The PDK used here is IHP SG13G2 with a modified .lib file: the timing, capacitance and power values were changed, while the .lef, .gds and wire RC files are unchanged. All results below are for the modified .lib, and differ from what the original PDK gives.

===== config.mk =====
export PLATFORM = ihp-sg13g2
export DESIGN_NAME = serial_adder
export DESIGN_NICKNAME = d
export VERILOG_FILES = /design/src/rtl/serial_adder_pkg.sv /design/src/rtl/serial_adder_full_adder.sv /design/src/rtl/serial_adder.sv
export SDC_FILE = /design/constraint.sdc
export NUM_CORES = 1
export LEC_CHECK = 0
export ABC_CLOCK_PERIOD_IN_PS = 980
export BUFFER_PORTS_ARGS = -buffer_cell sg13g2_buf_2
export CAP_MARGIN = 5
export CORE_AREA = 20 20 135 104
export CTS_CLUSTER_DIAMETER = 80
export DETAILED_ROUTE_END_ITERATION = 7
export DIE_AREA = 0 0 155 124
export GPL_ROUTABILITY_DRIVEN = 0
export LIB_FILES = /design/modified/sg13g2_stdcell_typ_1p20V_25C.lib
export PLACE_DENSITY = 0.56
export SETUP_SLACK_MARGIN = 0.1
export SLEW_MARGIN = 20
export SYNTH_ARGS = -nofsm -noshare
export SYNTH_HDL_FRONTEND = slang
export SYNTH_SLANG_ARGS = --single-unit

===== constraint.sdc =====
create_clock -name clk -period 0.98 [get_ports clk]
set_clock_uncertainty 0.1 [all_clocks]
set_input_delay 0.098 -clock clk [delete_from_list [all_inputs] [get_ports clk]]
set_output_delay 0.098 -clock clk [all_outputs]
set_load 0.005 [all_outputs]

===== src/rtl/serial_adder_pkg.sv =====
// Shared types and constants for the bit-serial adder.
package serial_adder_pkg;

    typedef enum logic [1:0] {
        IDLE = 2'd0,
        RUN  = 2'd1,
        DONE = 2'd2
    } state_t;

    localparam int DEF_WIDTH = 8;

endpackage


===== src/rtl/serial_adder_full_adder.sv =====
// One-bit full-adder cell used by the serial adder each RUN cycle.
module full_adder_cell (
    input  logic x,
    input  logic y,
    input  logic ci,
    output logic s,
    output logic co
);

    assign s  = x ^ y ^ ci;
    assign co = (x & y) | (ci & (x ^ y));

endmodule


===== src/rtl/serial_adder.sv =====
// Bit-serial N-bit adder: one bit per cycle, LSB first.
module serial_adder
    import serial_adder_pkg::*;
#(
    parameter int N = DEF_WIDTH
) (
    input  logic         clk,
    input  logic         rst_n,
    input  logic         start,
    input  logic [N-1:0] a,
    input  logic [N-1:0] b,
    input  logic         cin,
    output logic         busy,
    output logic         done,
    output logic [N-1:0] sum,
    output logic         cout
);

    localparam int CW = $clog2(N);
    localparam logic [CW-1:0] LAST = CW'(N - 1);

    state_t        state;
    state_t        next;
    logic [N-1:0]  op_a;
    logic [N-1:0]  op_b;
    logic [N-1:0]  psum;
    logic          carry;
    logic [CW-1:0] cnt;
    logic          bit_s;
    logic          bit_co;

    full_adder_cell u_fa (
        .x  (op_a[0]),
        .y  (op_b[0]),
        .ci (carry),
        .s  (bit_s),
        .co (bit_co)
    );

    always_ff @(posedge clk or negedge rst_n) begin
        if (!rst_n) begin
            state <= IDLE;
        end else begin
            state <= next;
        end
    end

    always_comb begin
        next = state;
        unique case (state)
            IDLE:    if (start) next = RUN;
            RUN:     if (cnt == LAST) next = DONE;
            DONE:    next = IDLE;
            default: next = IDLE;
        endcase
    end

    always_ff @(posedge clk or negedge rst_n) begin
        if (!rst_n) begin
            op_a  <= '0;
            op_b  <= '0;
            psum  <= '0;
            carry <= 1'b0;
            cnt   <= '0;
            sum   <= '0;
            cout  <= 1'b0;
        end else if (state == IDLE && start) begin
            op_a  <= a;
            op_b  <= b;
            psum  <= '0;
            carry <= cin;
            cnt   <= '0;
        end else if (state == RUN) begin
            op_a  <= op_a >> 1;
            op_b  <= op_b >> 1;
            psum  <= {bit_s, psum[N-1:1]};
            carry <= bit_co;
            cnt   <= cnt + CW'(1);
            // Last bit: publish the finished word together with its carry.
            if (cnt == LAST) begin
                sum  <= {bit_s, psum[N-1:1]};
                cout <= bit_co;
            end
        end
    end

    assign busy = (state != IDLE);
    assign done = (state == DONE);

endmodule


===== ihp-sg13g2_excerpts/config.mk =====
# Some lines of ihp-sg13g2/config.mk
# A value set with ?= is a default, which the design's own settings replace.
export DONT_USE_CELLS += \
sg13g2_lgcp_1 \
sg13g2_sighold \
sg13g2_slgcp_1 \
sg13g2_dfrbp_2
export MIN_ROUTING_LAYER    ?= Metal2
export MAX_ROUTING_LAYER    ?= Metal5

===== ihp-sg13g2_excerpts/tech.lef =====
# Some lines of ihp-sg13g2/lef/sg13g2_tech.lef
LAYER Metal1
  TYPE ROUTING ;
  DIRECTION HORIZONTAL ;
  PITCH 0.42 ;
  WIDTH 0.16 ;
END Metal1
LAYER Metal2
  TYPE ROUTING ;
  DIRECTION VERTICAL ;
  PITCH 0.48 ;
  WIDTH 0.20 ;
END Metal2
LAYER Metal3
  TYPE ROUTING ;
  DIRECTION HORIZONTAL ;
  PITCH 0.42 ;
  WIDTH 0.20 ;
END Metal3
LAYER Metal4
  TYPE ROUTING ;
  DIRECTION VERTICAL ;
  PITCH 0.48 ;
  WIDTH 0.20 ;
END Metal4
LAYER Metal5
  TYPE ROUTING ;
  DIRECTION HORIZONTAL ;
  PITCH 0.42 ;
  WIDTH 0.20 ;
END Metal5
# Some lines of ihp-sg13g2/lef/sg13g2_stdcell.lef
SITE CoreSite
  CLASS CORE ;
  SIZE 0.48 BY 3.78 ;
END CoreSite

===== ihp-sg13g2_excerpts/setRC.tcl =====
# Some lines of ihp-sg13g2/setRC.tcl
# kohm/um and pF/um, for estimates until the routed wires are extracted.
set_layer_rc -layer Metal2 -resistance 2.53519E-03 -capacitance 1.69121E-04
set_layer_rc -layer Metal3 -resistance 1.54329E-03 -capacitance 1.82832E-04
set_layer_rc -layer Metal4 -resistance 6.31424E-04 -capacitance 1.66454E-04
set_layer_rc -layer Metal5 -resistance 6.84051E-04 -capacitance 8.57431E-05
set_wire_rc -signal -resistance 2.07259E-03 -capacitance 1.73072E-04
set_wire_rc -clock -resistance 2.48603E-03 -capacitance 1.44812E-04

===== ihp-sg13g2_excerpts/modified/cells.lib =====
/* modified .lib (not the original values) */
/* Excerpt of the modified library that the flow read. It holds, for a selection of cell families,
   the type with the most instances after synthesis (run 1). It also covers part of the worst setup
   path after layout (run 1). Delay tables are given for some arcs of that path, cut to the rows and
   columns near its slews and loads. Further tables are examples, with their first few index points
   only. Everything else is left out. */
/* /design/modified/sg13g2_stdcell_typ_1p20V_25C.lib (modified) */
library (sg13g2_stdcell_typ_1p20V_25C) {
  delay_model : table_lookup;
  capacitive_load_unit (1,pf);
  leakage_power_unit : "1pW";
  time_unit : "1ns";
  voltage_unit : "1V";
  nom_voltage : 1.2;
  power_lut_template (POWER_7x7ds1) {
    variable_1 : input_transition_time;
    variable_2 : total_output_net_capacitance;
  }
  lu_table_template (TIMING_DELAY_7x7ds1) {
    variable_1 : input_net_transition;
    variable_2 : total_output_net_capacitance;
  }
  power_lut_template (passive_POWER_7x1ds1) {
    variable_1 : input_transition_time;
  }
  cell (sg13g2_a22oi_1) {
    area : 10.8486;
    cell_leakage_power : 95.8169;
    pin (Y) {
      direction : "output";
      function : "!((A1*A2)+(B1*B2))";
      timing () {
        related_pin : "A1";
        timing_sense : negative_unate;
        timing_type : combinational;
        cell_rise (TIMING_DELAY_7x7ds1) {
          index_1 ("0.0186, 0.0966, 0.174");
          index_2 ("0.001, 0.0234, 0.039");
          values ( \
            "0.0383935, 0.13174, 0.195776", \
            "0.0582399, 0.155388, 0.219688", \
            "0.0700419, 0.175071, 0.239947" \
          );
        }
      }
    }
    pin (A1) {
      direction : "input";
      capacitance : 0.00350708;
      rise_capacitance : 0.00348104;
      fall_capacitance : 0.00353311;
    }
    pin (A2) {
      direction : "input";
      capacitance : 0.00349813;
      rise_capacitance : 0.00355618;
      fall_capacitance : 0.00344009;
    }
    pin (B1) {
      direction : "input";
      capacitance : 0.00343279;
      rise_capacitance : 0.00358781;
      fall_capacitance : 0.00327779;
    }
    pin (B2) {
      direction : "input";
      capacitance : 0.00340739;
      rise_capacitance : 0.00347903;
      fall_capacitance : 0.00333576;
    }
  }
  cell (sg13g2_and2_1) {
    area : 9.072;
    cell_leakage_power : 90.8226;
    pin (X) {
      direction : "output";
      function : "(A*B)";
      timing () {
        related_pin : "A";
        timing_sense : positive_unate;
        timing_type : combinational;
        cell_rise (TIMING_DELAY_7x7ds1) {
          index_1 ("0.0186, 0.0966");
          index_2 ("0.001, 0.0234, 0.039");
          values ( \
            "0.0503861, 0.102662, 0.135877", \
            "0.0748503, 0.127866, 0.161023" \
          );
        }
      }
    }
    pin (A) {
      direction : "input";
      capacitance : 0.00320363;
      rise_capacitance : 0.00320591;
      fall_capacitance : 0.00320133;
    }
    pin (B) {
      direction : "input";
      capacitance : 0.00319551;
      rise_capacitance : 0.00326277;
      fall_capacitance : 0.00312825;
    }
  }
  cell (sg13g2_buf_2) {
    area : 9.072;
    pin (X) {
      direction : "output";
      function : "A";
      timing () {
        related_pin : "A";
        timing_sense : positive_unate;
        timing_type : combinational;
        cell_rise (TIMING_DELAY_7x7ds1) {
          index_1 ("0.0186, 0.0966");
          index_2 ("0.001, 0.0468");
          values ( \
            "0.0487794, 0.109796", \
            "0.0813523, 0.143309" \
          );
        }
      }
    }
    pin (A) {
      direction : "input";
      capacitance : 0.00314311;
      rise_capacitance : 0.0031956;
      fall_capacitance : 0.00309062;
    }
  }
  cell (sg13g2_buf_4) {
    area : 14.5152;
    cell_leakage_power : 209.159;
    pin (X) {
      direction : "output";
      function : "A";
      timing () {
        related_pin : "A";
        timing_sense : positive_unate;
        timing_type : combinational;
        cell_rise (TIMING_DELAY_7x7ds1) {
          index_1 ("0.0186, 0.0966, 0.174");
          index_2 ("0.001, 0.0936, 0.156");
          values ( \
            "0.0616505, 0.127431, 0.16573", \
            "0.0979289, 0.164738, 0.202838", \
            "0.1236, 0.192561, 0.230513" \
          );
        }
      }
    }
    pin (A) {
      direction : "input";
      capacitance : 0.00444258;
      rise_capacitance : 0.00463104;
      fall_capacitance : 0.00425413;
    }
  }
  cell (sg13g2_dfrbpq_1) {
    area : 48.9888;
    cell_leakage_power : 403.308;
    pin (Q) {
      direction : "output";
      function : "IQ";
    }
    pin (CLK) {
      direction : "input";
      capacitance : 0.00326822;
      rise_capacitance : 0.00350383;
      fall_capacitance : 0.00299334;
      internal_power () {
        rise_power (passive_POWER_7x1ds1) {
          index_1 ("0.0186, 0.0966");
          values ( \
            "0.00773276, 0.00746235" \
          );
        }
      }
    }
    pin (D) {
      direction : "input";
      capacitance : 0.00167515;
      rise_capacitance : 0.00166325;
      fall_capacitance : 0.00168707;
    }
    pin (RESET_B) {
      direction : "input";
      capacitance : 0.00600226;
      rise_capacitance : 0.00601398;
      fall_capacitance : 0.00599249;
    }
    ff (IQ,IQN) {
      clear : "RESET_B'";
      clocked_on : "CLK";
      next_state : "D";
    }
  }
  cell (sg13g2_dfrbpq_2) {
    area : 50.8032;
    pin (Q) {
      direction : "output";
      function : "IQ";
      timing () {
        related_pin : "CLK";
        timing_sense : non_unate;
        timing_type : rising_edge;
        cell_rise (TIMING_DELAY_7x7ds1) {
          index_1 ("0.0186, 0.0966");
          index_2 ("0.001, 0.0468");
          values ( \
            "0.128959, 0.184219", \
            "0.157872, 0.213124" \
          );
        }
      }
    }
    pin (CLK) {
      direction : "input";
      capacitance : 0.00327929;
      rise_capacitance : 0.0035153;
      fall_capacitance : 0.00300394;
    }
    pin (D) {
      direction : "input";
      capacitance : 0.00167947;
      rise_capacitance : 0.00166773;
      fall_capacitance : 0.00169122;
    }
    pin (RESET_B) {
      direction : "input";
      capacitance : 0.00605425;
      rise_capacitance : 0.00606647;
      fall_capacitance : 0.00604407;
    }
    ff (IQ,IQN) {
      clear : "RESET_B'";
      clocked_on : "CLK";
      next_state : "D";
    }
  }
  cell (sg13g2_inv_1) {
    area : 5.4432;
    cell_leakage_power : 55.4428;
    pin (Y) {
      direction : "output";
      function : "!(A)";
      timing () {
        related_pin : "A";
        timing_sense : negative_unate;
        timing_type : combinational;
        cell_rise (TIMING_DELAY_7x7ds1) {
          index_1 ("0.0186, 0.0966, 0.174");
          index_2 ("0.001, 0.0234, 0.039");
          values ( \
            "0.0113106, 0.0466933, 0.0704754", \
            "0.0219084, 0.0700585, 0.0947881", \
            "0.0272026, 0.0885665, 0.11618" \
          );
        }
      }
    }
    pin (A) {
      direction : "input";
      capacitance : 0.00361299;
      rise_capacitance : 0.00367819;
      fall_capacitance : 0.00354779;
    }
  }
  cell (sg13g2_mux2_1) {
    area : 18.144;
    cell_leakage_power : 238.949;
    pin (X) {
      direction : "output";
      function : "(!S*A0)+(S*A1)";
      timing () {
        related_pin : "A0";
        timing_sense : positive_unate;
        timing_type : combinational;
        cell_rise (TIMING_DELAY_7x7ds1) {
          index_1 ("0.0186, 0.0966, 0.174");
          index_2 ("0.001, 0.0234, 0.039");
          values ( \
            "0.0583219, 0.110455, 0.143224", \
            "0.0845385, 0.136917, 0.169757", \
            "0.102379, 0.155416, 0.188362" \
          );
        }
      }
      internal_power () {
        related_pin : "S";
        rise_power (POWER_7x7ds1) {
          index_1 ("0.0186, 0.0966");
          index_2 ("0.001, 0.0234, 0.039");
          values ( \
            "0.0100752, 0.0104977, 0.0105282", \
            "0.00997383, 0.0103749, 0.0104397" \
          );
        }
      }
    }
    pin (A0) {
      direction : "input";
      capacitance : 0.00258591;
      rise_capacitance : 0.0026254;
      fall_capacitance : 0.00254641;
    }
    pin (A1) {
      direction : "input";
      capacitance : 0.00268269;
      rise_capacitance : 0.00272202;
      fall_capacitance : 0.00264336;
    }
    pin (S) {
      direction : "input";
      capacitance : 0.00469679;
      rise_capacitance : 0.00473983;
      fall_capacitance : 0.00465375;
    }
  }
  cell (sg13g2_nand2_1) {
    area : 7.2576;
    cell_leakage_power : 57.6844;
    pin (Y) {
      direction : "output";
      function : "!(A*B)";
      timing () {
        related_pin : "A";
        timing_sense : negative_unate;
        timing_type : combinational;
        cell_rise (TIMING_DELAY_7x7ds1) {
          index_1 ("0.0186, 0.0966");
          index_2 ("0.001, 0.0234");
          values ( \
            "0.0145395, 0.0555906", \
            "0.0279716, 0.0828883" \
          );
        }
      }
    }
    pin (A) {
      direction : "input";
      capacitance : 0.00352083;
      rise_capacitance : 0.00357172;
      fall_capacitance : 0.00346995;
    }
    pin (B) {
      direction : "input";
      capacitance : 0.00363331;
      rise_capacitance : 0.00377716;
      fall_capacitance : 0.00348944;
    }
  }
  cell (sg13g2_nor2b_2) {
    area : 12.7008;
    cell_leakage_power : 120.467;
    pin (Y) {
      direction : "output";
      function : "!(A+!B_N)";
      timing () {
        related_pin : "A";
        timing_sense : negative_unate;
        timing_type : combinational;
        cell_rise (TIMING_DELAY_7x7ds1) {
          index_1 ("0.0186, 0.0966, 0.174");
          index_2 ("0.001, 0.0468");
          values ( \
            "0.016897, 0.0918049", \
            "0.0282179, 0.111234", \
            "0.0339368, 0.129702" \
          );
        }
      }
    }
    pin (A) {
      direction : "input";
      capacitance : 0.00794031;
      rise_capacitance : 0.00815917;
      fall_capacitance : 0.00772146;
    }
    pin (B_N) {
      direction : "input";
      capacitance : 0.00375266;
      rise_capacitance : 0.00381503;
      fall_capacitance : 0.00369029;
    }
  }
  cell (sg13g2_o21ai_1) {
    area : 9.072;
    cell_leakage_power : 117.775;
    pin (Y) {
      direction : "output";
      function : "!((A1+A2)*B1)";
      timing () {
        related_pin : "A1";
        timing_sense : negative_unate;
        timing_type : combinational;
        cell_rise (TIMING_DELAY_7x7ds1) {
          index_1 ("0.0186, 0.0966, 0.174");
          index_2 ("0.001, 0.0234, 0.039");
          values ( \
            "0.0614942, 0.205737, 0.304505", \
            "0.0877204, 0.235549, 0.334578", \
            "0.104773, 0.261064, 0.360455" \
          );
        }
      }
      internal_power () {
        related_pin : "B1";
        rise_power (POWER_7x7ds1) {
          index_1 ("0.0186, 0.0966");
          index_2 ("0.001, 0.0234, 0.039");
          values ( \
            "0.00169162, 0.0022046, 0.00219698", \
            "0.00153842, 0.00196884, 0.00200777" \
          );
        }
      }
    }
    pin (A1) {
      direction : "input";
      capacitance : 0.00448416;
      rise_capacitance : 0.00460736;
      fall_capacitance : 0.00436096;
    }
    pin (A2) {
      direction : "input";
      capacitance : 0.004443;
      rise_capacitance : 0.00469163;
      fall_capacitance : 0.00419437;
    }
    pin (B1) {
      direction : "input";
      capacitance : 0.00426881;
      rise_capacitance : 0.00438849;
      fall_capacitance : 0.00414912;
    }
  }
  cell (sg13g2_or2_1) {
    area : 9.072;
    cell_leakage_power : 114.895;
    pin (X) {
      direction : "output";
      function : "(A+B)";
      timing () {
        related_pin : "A";
        timing_sense : positive_unate;
        timing_type : combinational;
        cell_rise (TIMING_DELAY_7x7ds1) {
          index_1 ("0.0186, 0.0966");
          index_2 ("0.001, 0.0234");
          values ( \
            "0.0343837, 0.074628", \
            "0.0570535, 0.0976171" \
          );
        }
      }
    }
    pin (A) {
      direction : "input";
      capacitance : 0.00328344;
      rise_capacitance : 0.00327087;
      fall_capacitance : 0.00329599;
    }
    pin (B) {
      direction : "input";
      capacitance : 0.00305517;
      rise_capacitance : 0.00312412;
      fall_capacitance : 0.00298621;
    }
  }
  cell (sg13g2_xnor2_1) {
    area : 14.5152;
    cell_leakage_power : 225.93;
    pin (Y) {
      direction : "output";
      function : "!(A^B)";
      timing () {
        related_pin : "A";
        timing_sense : non_unate;
        timing_type : combinational;
        cell_rise (TIMING_DELAY_7x7ds1) {
          index_1 ("0.0186, 0.0966, 0.174");
          index_2 ("0.001, 0.0234");
          values ( \
            "0.0326377, 0.111849", \
            "0.0491627, 0.13115", \
            "0.0594283, 0.14782" \
          );
        }
      }
    }
    pin (A) {
      direction : "input";
      capacitance : 0.0069148;
      rise_capacitance : 0.00695563;
      fall_capacitance : 0.00687398;
    }
    pin (B) {
      direction : "input";
      capacitance : 0.00625862;
      rise_capacitance : 0.00628482;
      fall_capacitance : 0.00623242;
    }
  }
}

(results with the modified .lib)
* Cells and area after synthesis (run 1), for the excerpt's cell types
Instances and area:
- dfrbpq_1 | count 38, area 1861.6 um^2
- o21ai_1 | count 36, area 326.6 um^2
- a22oi_1 | count 16, area 173.6 um^2
- mux2_1 | count 11, area 199.6 um^2
- and2_1 | count 8, area 72.6 um^2
- inv_1 | count 6, area 32.7 um^2
- nand2_1 | count 5, area 36.3 um^2
- buf_4 | count 4, area 58.1 um^2
- buf_2 | count 3, area 27.2 um^2
- or2_1 | count 3, area 27.2 um^2
- nor2b_2 | count 2, area 25.4 um^2
- xnor2_1 | count 1, area 14.5 um^2
- other types (13) | count 25, area 308.4 um^2
- total | count 158, area 3163.7 um^2

* Cell delays on the worst setup path of the routed design (run 1)
Extracted parasitics: loads include the wires, and delays are computed at the effective capacitance, not at the whole load.
Start of the path: kind register -> output, clock arrival at the launching flip-flop 0.1946 ns
Arcs:
- dfrbpq_2 | timing arc CLK to Q, transitions rise to rise, input wire delay 0.0000 ns, input transition 0.0348 ns, fanout 7, load 0.0410 pF, cell delay 0.1828 ns, output arrival 0.3774 ns
- buf_4 | timing arc A to X, transitions rise to rise, input wire delay 0.0005 ns, input transition 0.0717 ns, fanout 8, load 0.0416 pF, cell delay 0.1152 ns, output arrival 0.4931 ns
- or2_1 | timing arc A to X, transitions rise to rise, input wire delay 0.0004 ns, input transition 0.0500 ns, fanout 2, load 0.0104 pF, cell delay 0.0604 ns, output arrival 0.5539 ns
- buf_2 | timing arc A to X, transitions rise to rise, input wire delay 0.0001 ns, input transition 0.0314 ns, fanout 1, load 0.0089 pF, cell delay 0.0646 ns, output arrival 0.6185 ns
At the end point: arrival time 0.6187 ns, data required time 0.7820 ns, path slack 0.1633 ns

(results with the modified .lib)
==> results of run 1 <==
## cells in the final DEF (no fill, tap or decap), types with 3 or more instances in the layout
| master | instances |
|---|---|
| buf_1 | 15 |
| buf_4 | 12 |
| buf_2 | 31 |
| and2_1 | 8 |
| or2_1 | 3 |
| a21o_1 | 7 |
| mux2_1 | 11 |
| inv_1 | 8 |
| nand2_1 | 5 |
| dlygate4sd3_1 | 16 |
| buf_8 | 3 |
| a22oi_1 | 16 |
| o21ai_1 | 36 |
| dfrbpq_1 | 36 |
## layout make-up
class,count,share of cell area
clock inverter,2,0.00278
clock buffer,9,0.0333
sequential,38,0.476
timing repair buffer,68,0.195
multi-input combinational,103,0.282
inverter,7,0.0102
## per-layer routing
layer,track usage,up-vias,part of all wire
Metal2,0.110,623,0.57
Metal5,0,-,0
Metal3,0.0674,15,0.42
Metal4,0,0,0.0095
Metal1,-,736,-
## cells by family (layout without fill, tap and decap cells)
logic type / Yosys count / in the layout / synth area share
AOI/OAI and AO/OA: 60 / 60 / 0.189
xor gates and xnor gates: 2 / 2 / 0.00918
buffers and inverters: 17 / 86 / 0.0619
DFF: 38 / 38 / 0.588
muxes: 11 / 11 / 0.0631
and+or+nand+nor: 30 / 30 / 0.0883
## report_power, final
part	internal [mW]	switching [mW]
combinational	0.637	0.640
sequential	2.07	0.302
clock	0.312	0.382
## worst max path at each step
stage / to / from
after floorplan: op_a[3] / state[0]
after global placement: op_a[6] / state[1]
after detailed placement: psum[4] / state[0]
after CTS: busy / state[0]
after global routing: busy / state[0]
final: busy / state[0]
## worst max-delay path, cell delays in order, from the launching register on
cell	delay, ns
dfrbpq_2	0.18
buf_4	0.12
or2_1	0.06
buf_2	0.06
## state kept, by name, indices dropped and copies added, names as in the netlist
signal	count
op_a	8
op_b	8
sum	8
psum	7
cnt	3
state	2
carry	1
cout	1
## what timing repair did
item,in CTS,in global routing
cloned,0,0
setup buffers,0,2
hold buffers,15,1
endpoints found under the setup margin,2,2
hold endpoints to repair,15,4
gates resized for setup,2,3
==> flow_metrics.tcl, run 1 <==
set metrics [dict create \
    critPathKind "register to output port" \
    synth_cells 158 \
    layout.cells.non_filler 227 \
    overflow 0 \
    min_to "carry" \
    final_nets 247 \
    drt_first_pass_iters 4 \
    layout-drive-gt1-share 0.233 \
    tap-cell-count 0 \
    post-route-min-period_ns 0.817 \
    metal4_length_um 54 \
    ys_seq_area_frac 0.588 \
    die_h_um 124 \
    postLayoutCoreUtil 0.430 \
    cts_buffers 9 \
    clk_latency_ns 0.20 \
    endpoint_kind "output port" \
    die_area_um2 19200 \
    initial_utilization 0.347 \
    syn-num-nets 178 \
    r2r_end "op_b[5]" \
    hold_start "start" \
    ys.flop_type "dfrbpq_1" \
    tightest_slew_ns 0.192 \
    routedWlPerCell_um 25.1 \
    cp-start-kind "register" \
    multiInputGateArea_um2 1110 \
    power_density_nw_per_um2 1110 \
    synth_top_area_share 0.588 \
    port_buffers 30 \
    rows 21 \
    r2r_slack_ns 0.20 \
    htreeDepth 3 \
    num_vias 1374 \
    core_um2 9110 \
    diodes 0 \
    crit_fanout 8 \
    grtUsageTotal 0.0432 \
    whs_path_depth 3 \
    synthToLayoutAreaGrowth_pct 23.9 \
    hold_path.class "primary input to register" \
    status "complete, no violations" \
    drv_cap 0 \
    timing.final.crit_share 0.833 \
    synthTopCellsByArea "dfrbpq_1, o21ai_1, mux2_1, a22oi_1, a21o_1" \
    metal2_length_um 3220 \
    synthTopCellsByCount "dfrbpq_1, o21ai_1, a22oi_1, mux2_1, and2_1" \
    worstPathRequired_ns 0.78 \
    synth-seq-cells 38 \
    rsz0062_at_grt "false" \
    grt_first_pass_wirelength_um 9170 \
    post-dp-hpwl_um 4120 \
    drv_fanout 0 \
    vdd_ir_drop_max_uv 13600 \
    ant_nets 0 \
    fin_area_um2 3920 \
    cts.sinks 38 \
    hold_viol_final 0 \
    hold_slack_ns 0.00985 \
    path_clk_slew_ns 0.04 \
    max_freq_mhz 1220 \
    dpl_cell_area_um2 3480 \
    drt_iter0_drc 41 \
    setup_viol 0 \
    nFillCells 550 \
    synth.largest_area_cell "dfrbpq_1" \
    seq_area_um2 1870 \
    die_w_um 155 \
    maxSlewHeadroom 0.924 \
    ys.warnings.count 1 \
    yosysMostFrequentCell "dfrbpq_1" \
    drc 0 \
    cts-root-buf "buf_4" \
    grt_antenna_before_repair 0 \
    syn_area_per_cell_um2 20.0 \
    io_pins 31 \
    arrival_ns 0.62 \
    slew_violations 0 \
    first_global_vias 1479 \
    grt_max_degree 9 \
    reg2regPathDepth 4 \
    finalPower_mw 4.34 \
    place_ws_ns 0.175 \
    dp_cells 198 \
    synth.cell_area_um2 3160 \
    ys_types 25 \
    reg2reg_from "state[1]" \
    fin_setup_tns_ns 0 \
    worst_slack_ns 0.163 \
    route.metal3.wl_um 2410 \
    cts_tree "done" \
    drt-total-wl_um 5690 \
    vias_per_cell 6.05 \
    clk_path_buf_depth 2 \
    p_leak_nw 350 \
]
Power figures use the tool's default switching activity.
==> inputs of run 2 (changes only) <==
ABC_AREA = 1   (was not set)
ABC_CLOCK_PERIOD_IN_PS = 800   (was 980)
CORE_AREA = 20 20 136 105   (was 20 20 135 104)
DIE_AREA = 0 0 156 125   (was 0 0 155 124)
clock period = 0.8 ns   (was 0.98 ns; I/O delays follow)
(results with the modified .lib)
==> flow_metrics.tcl, run 2 <==
set metrics [dict create \
    worstPathRequired_ns 0.82 \
    cts-root-buf "buf_4" \
    postCtsHoldBufs 18 \
    synthTopCellsByCount "nand2_1, dfrbpq_1, nand3_1, nand2_2, nor2_1" \
    p_leak_nw 342 \
    synth_top_area_share 0.577 \
    hold_viol_final 2 \
    synth.largest_area_cell "dfrbpq_1" \
    maxSlewHeadroom 0.921 \
    rsz0062_at_grt "true" \
    yosysMostFrequentCell "nand2_1" \
    path_clk_slew_ns 0.04 \
    power_density_nw_per_um2 1470 \
    ys_seq_area_frac 0.577 \
    die_area_um2 19500 \
    hold_path.class "primary input to register" \
    violations "negative hold slack" \
    tap-cell-count 0 \
    arrival_ns 0.70 \
    cts_buffers 9 \
    clk_path_buf_depth 2 \
    io_pins 31 \
    drv_cap 0 \
    core_um2 9180 \
    endpoint_kind "register" \
    synth_cells 193 \
    first_global_vias 1516 \
    postLayoutCoreUtil 0.442 \
    die_h_um 125 \
    ant_nets 0 \
    status "finished with violations" \
    critPathKind "register to register" \
    layout-drive-gt1-share 0.301 \
    grt_max_degree 9 \
    ys_types 18 \
    grtUsageTotal 0.0401 \
    max_freq_mhz 1480 \
    drt_iter0_drc 38 \
    synth.cell_area_um2 3230 \
    cp-start-kind "register" \
    drc 0 \
    overflow 0 \
    timing.final.crit_share 0.846 \
    syn_area_per_cell_um2 16.7 \
    die_w_um 156 \
    grt_antenna_before_repair 0 \
    final_cell_mix "nand2_1, buf_2, dfrbpq_1" \
    post-route-min-period_ns 0.677 \
    hold_slack_ns -0.0730 \
    grt_first_pass_wirelength_um 8650 \
    tightest_slew_ns 0.198 \
    fin_setup_tns_ns 0 \
    rows 21 \
    reg.largest.list "op_a (8), op_b (8), sum (8)" \
    layout_commonest_cell "nand2_1" \
    setup_viol 0 \
    drv_fanout 0 \
    ys.warnings.count 1 \
    synth-seq-cells 38 \
    drt-total-wl_um 5380 \
    vias_per_cell 5.16 \
    final_nets 286 \
    num_vias 1373 \
    syn-num-nets 213 \
    htreeDepth 3 \
    synthTopCellsByArea "dfrbpq_1, nand2_1, nand3_1, nand2_2, buf_8" \
    cts_tree "done" \
    clk_latency_ns 0.20 \
    vdd_ir_drop_max_uv 38700 \
    cts.sinks 38 \
    diodes 0 \
    port_buffers 30 \
    routedWlPerCell_um 20.2 \
    initial_utilization 0.352 \
    synthToLayoutAreaGrowth_pct 25.8 \
    slew_violations 0 \
    ys.flop_type "dfrbpq_1" \
    crit_fanout 8 \
    post-dp-hpwl_um 4010 \
    drt_first_pass_iters 2 \
]
run 2: changes by cell type after synthesis, moves of 8 or more:
| cell | before | now |
|---|---|---|
| a22oi_1 | 16 | 0 |
| and2_1 | 8 | 0 |
| nand3_1 | 2 | 17 |
| nand2_2 | 1 | 14 |
| nand2_1 | 5 | 85 |
| mux2_1 | 11 | 0 |
| o21ai_1 | 36 | 1 |
run 2: cell type report:
cell class | count | area, µm²
fillers | 567 | 5120
inverters | 11 | 74.4
clock inverters | 2 | 10.9
clock buffers | 9 | 131
flip-flops and latches | 38 | 1870
multi-input cells | 138 | 1130
repair buffers | 68 | 847
run 2: path summary, 6_finish.rpt:
path	startpoint	end	slack, ns	depth (start not counted)
min in group asynchronous	rst_n	op_a[6]	0.04	2
worst max-delay path	state[1]	sum[2]	0.12	7
worst min-delay path	start	state[0]	-0.07	3
worst max register to register	state[1]	sum[2]	0.12	7
max in group asynchronous	rst_n	psum[3]	0.23	2
worst min register to register	sum[0]	sum[0]	0.11	2
run 2: logic make-up (layout without fill, tap and decap cells):
logic type / count (synthesis) / after routing / share of synthesized area
buffers and inverters: 17 / 90 / 0.0736
AOI/OAI and AO/OA: 6 / 6 / 0.0185
xor gates and xnor gates: 1 / 1 / 0.00450
and+or+nand+nor: 131 / 131 / 0.327
DFF: 38 / 38 / 0.577
run 2: worst max-delay path, cell delays in order, from the launching register on:
cell      delay (ns)
dfrbpq_2        0.16
inv_4           0.02
nand2_2         0.07
inv_2           0.07
nand2_2         0.04
buf_4           0.08
nand2_1         0.03
nand2_1         0.03
run 2: layer usage:
metal | track usage | up-vias | wire length (µm)
Metal5 | 0 | - | 0
Metal4 | 0 | 0 | 24
Metal3 | 0.0769 | 5 | 2650
Metal2 | 0.0840 | 591 | 2710
Metal1 | - | 777 | -
run 2: per-stage QoR:
step | hold WS, ns | area, µm² | setup slack [ns] | std cells | power, mW
finish | -0.0730 | 4060 | 0.123 | 266 | 5.96
global route | -0.0880 | 4060 | 0.0871 | 266 | 6.40
CTS | -0.0809 | 3980 | 0.108 | 264 | 5.88
detailed placement | 0.104 | 3530 | 0.0867 | 234 | 4.93
global placement | 0.103 | 3530 | 0.0936 | 234 | 4.90
floorplan | 0.0497 | 3230 | 0.176 | 193 | 4.46
run 2: timing repair:
item / 4_1_cts / 5_1_grt
hold endpoints to repair: 23 / 2
setup endpoints to repair: 28 / 32
resized for setup: 4 / 12
setup buffers: 1 / 2
pin swaps: 1 / 0
run 2: power by group:
group	switching, mW	internal (mW)
registers	0.385	2.63
clock network	0.474	0.382
logic	1.19	0.891
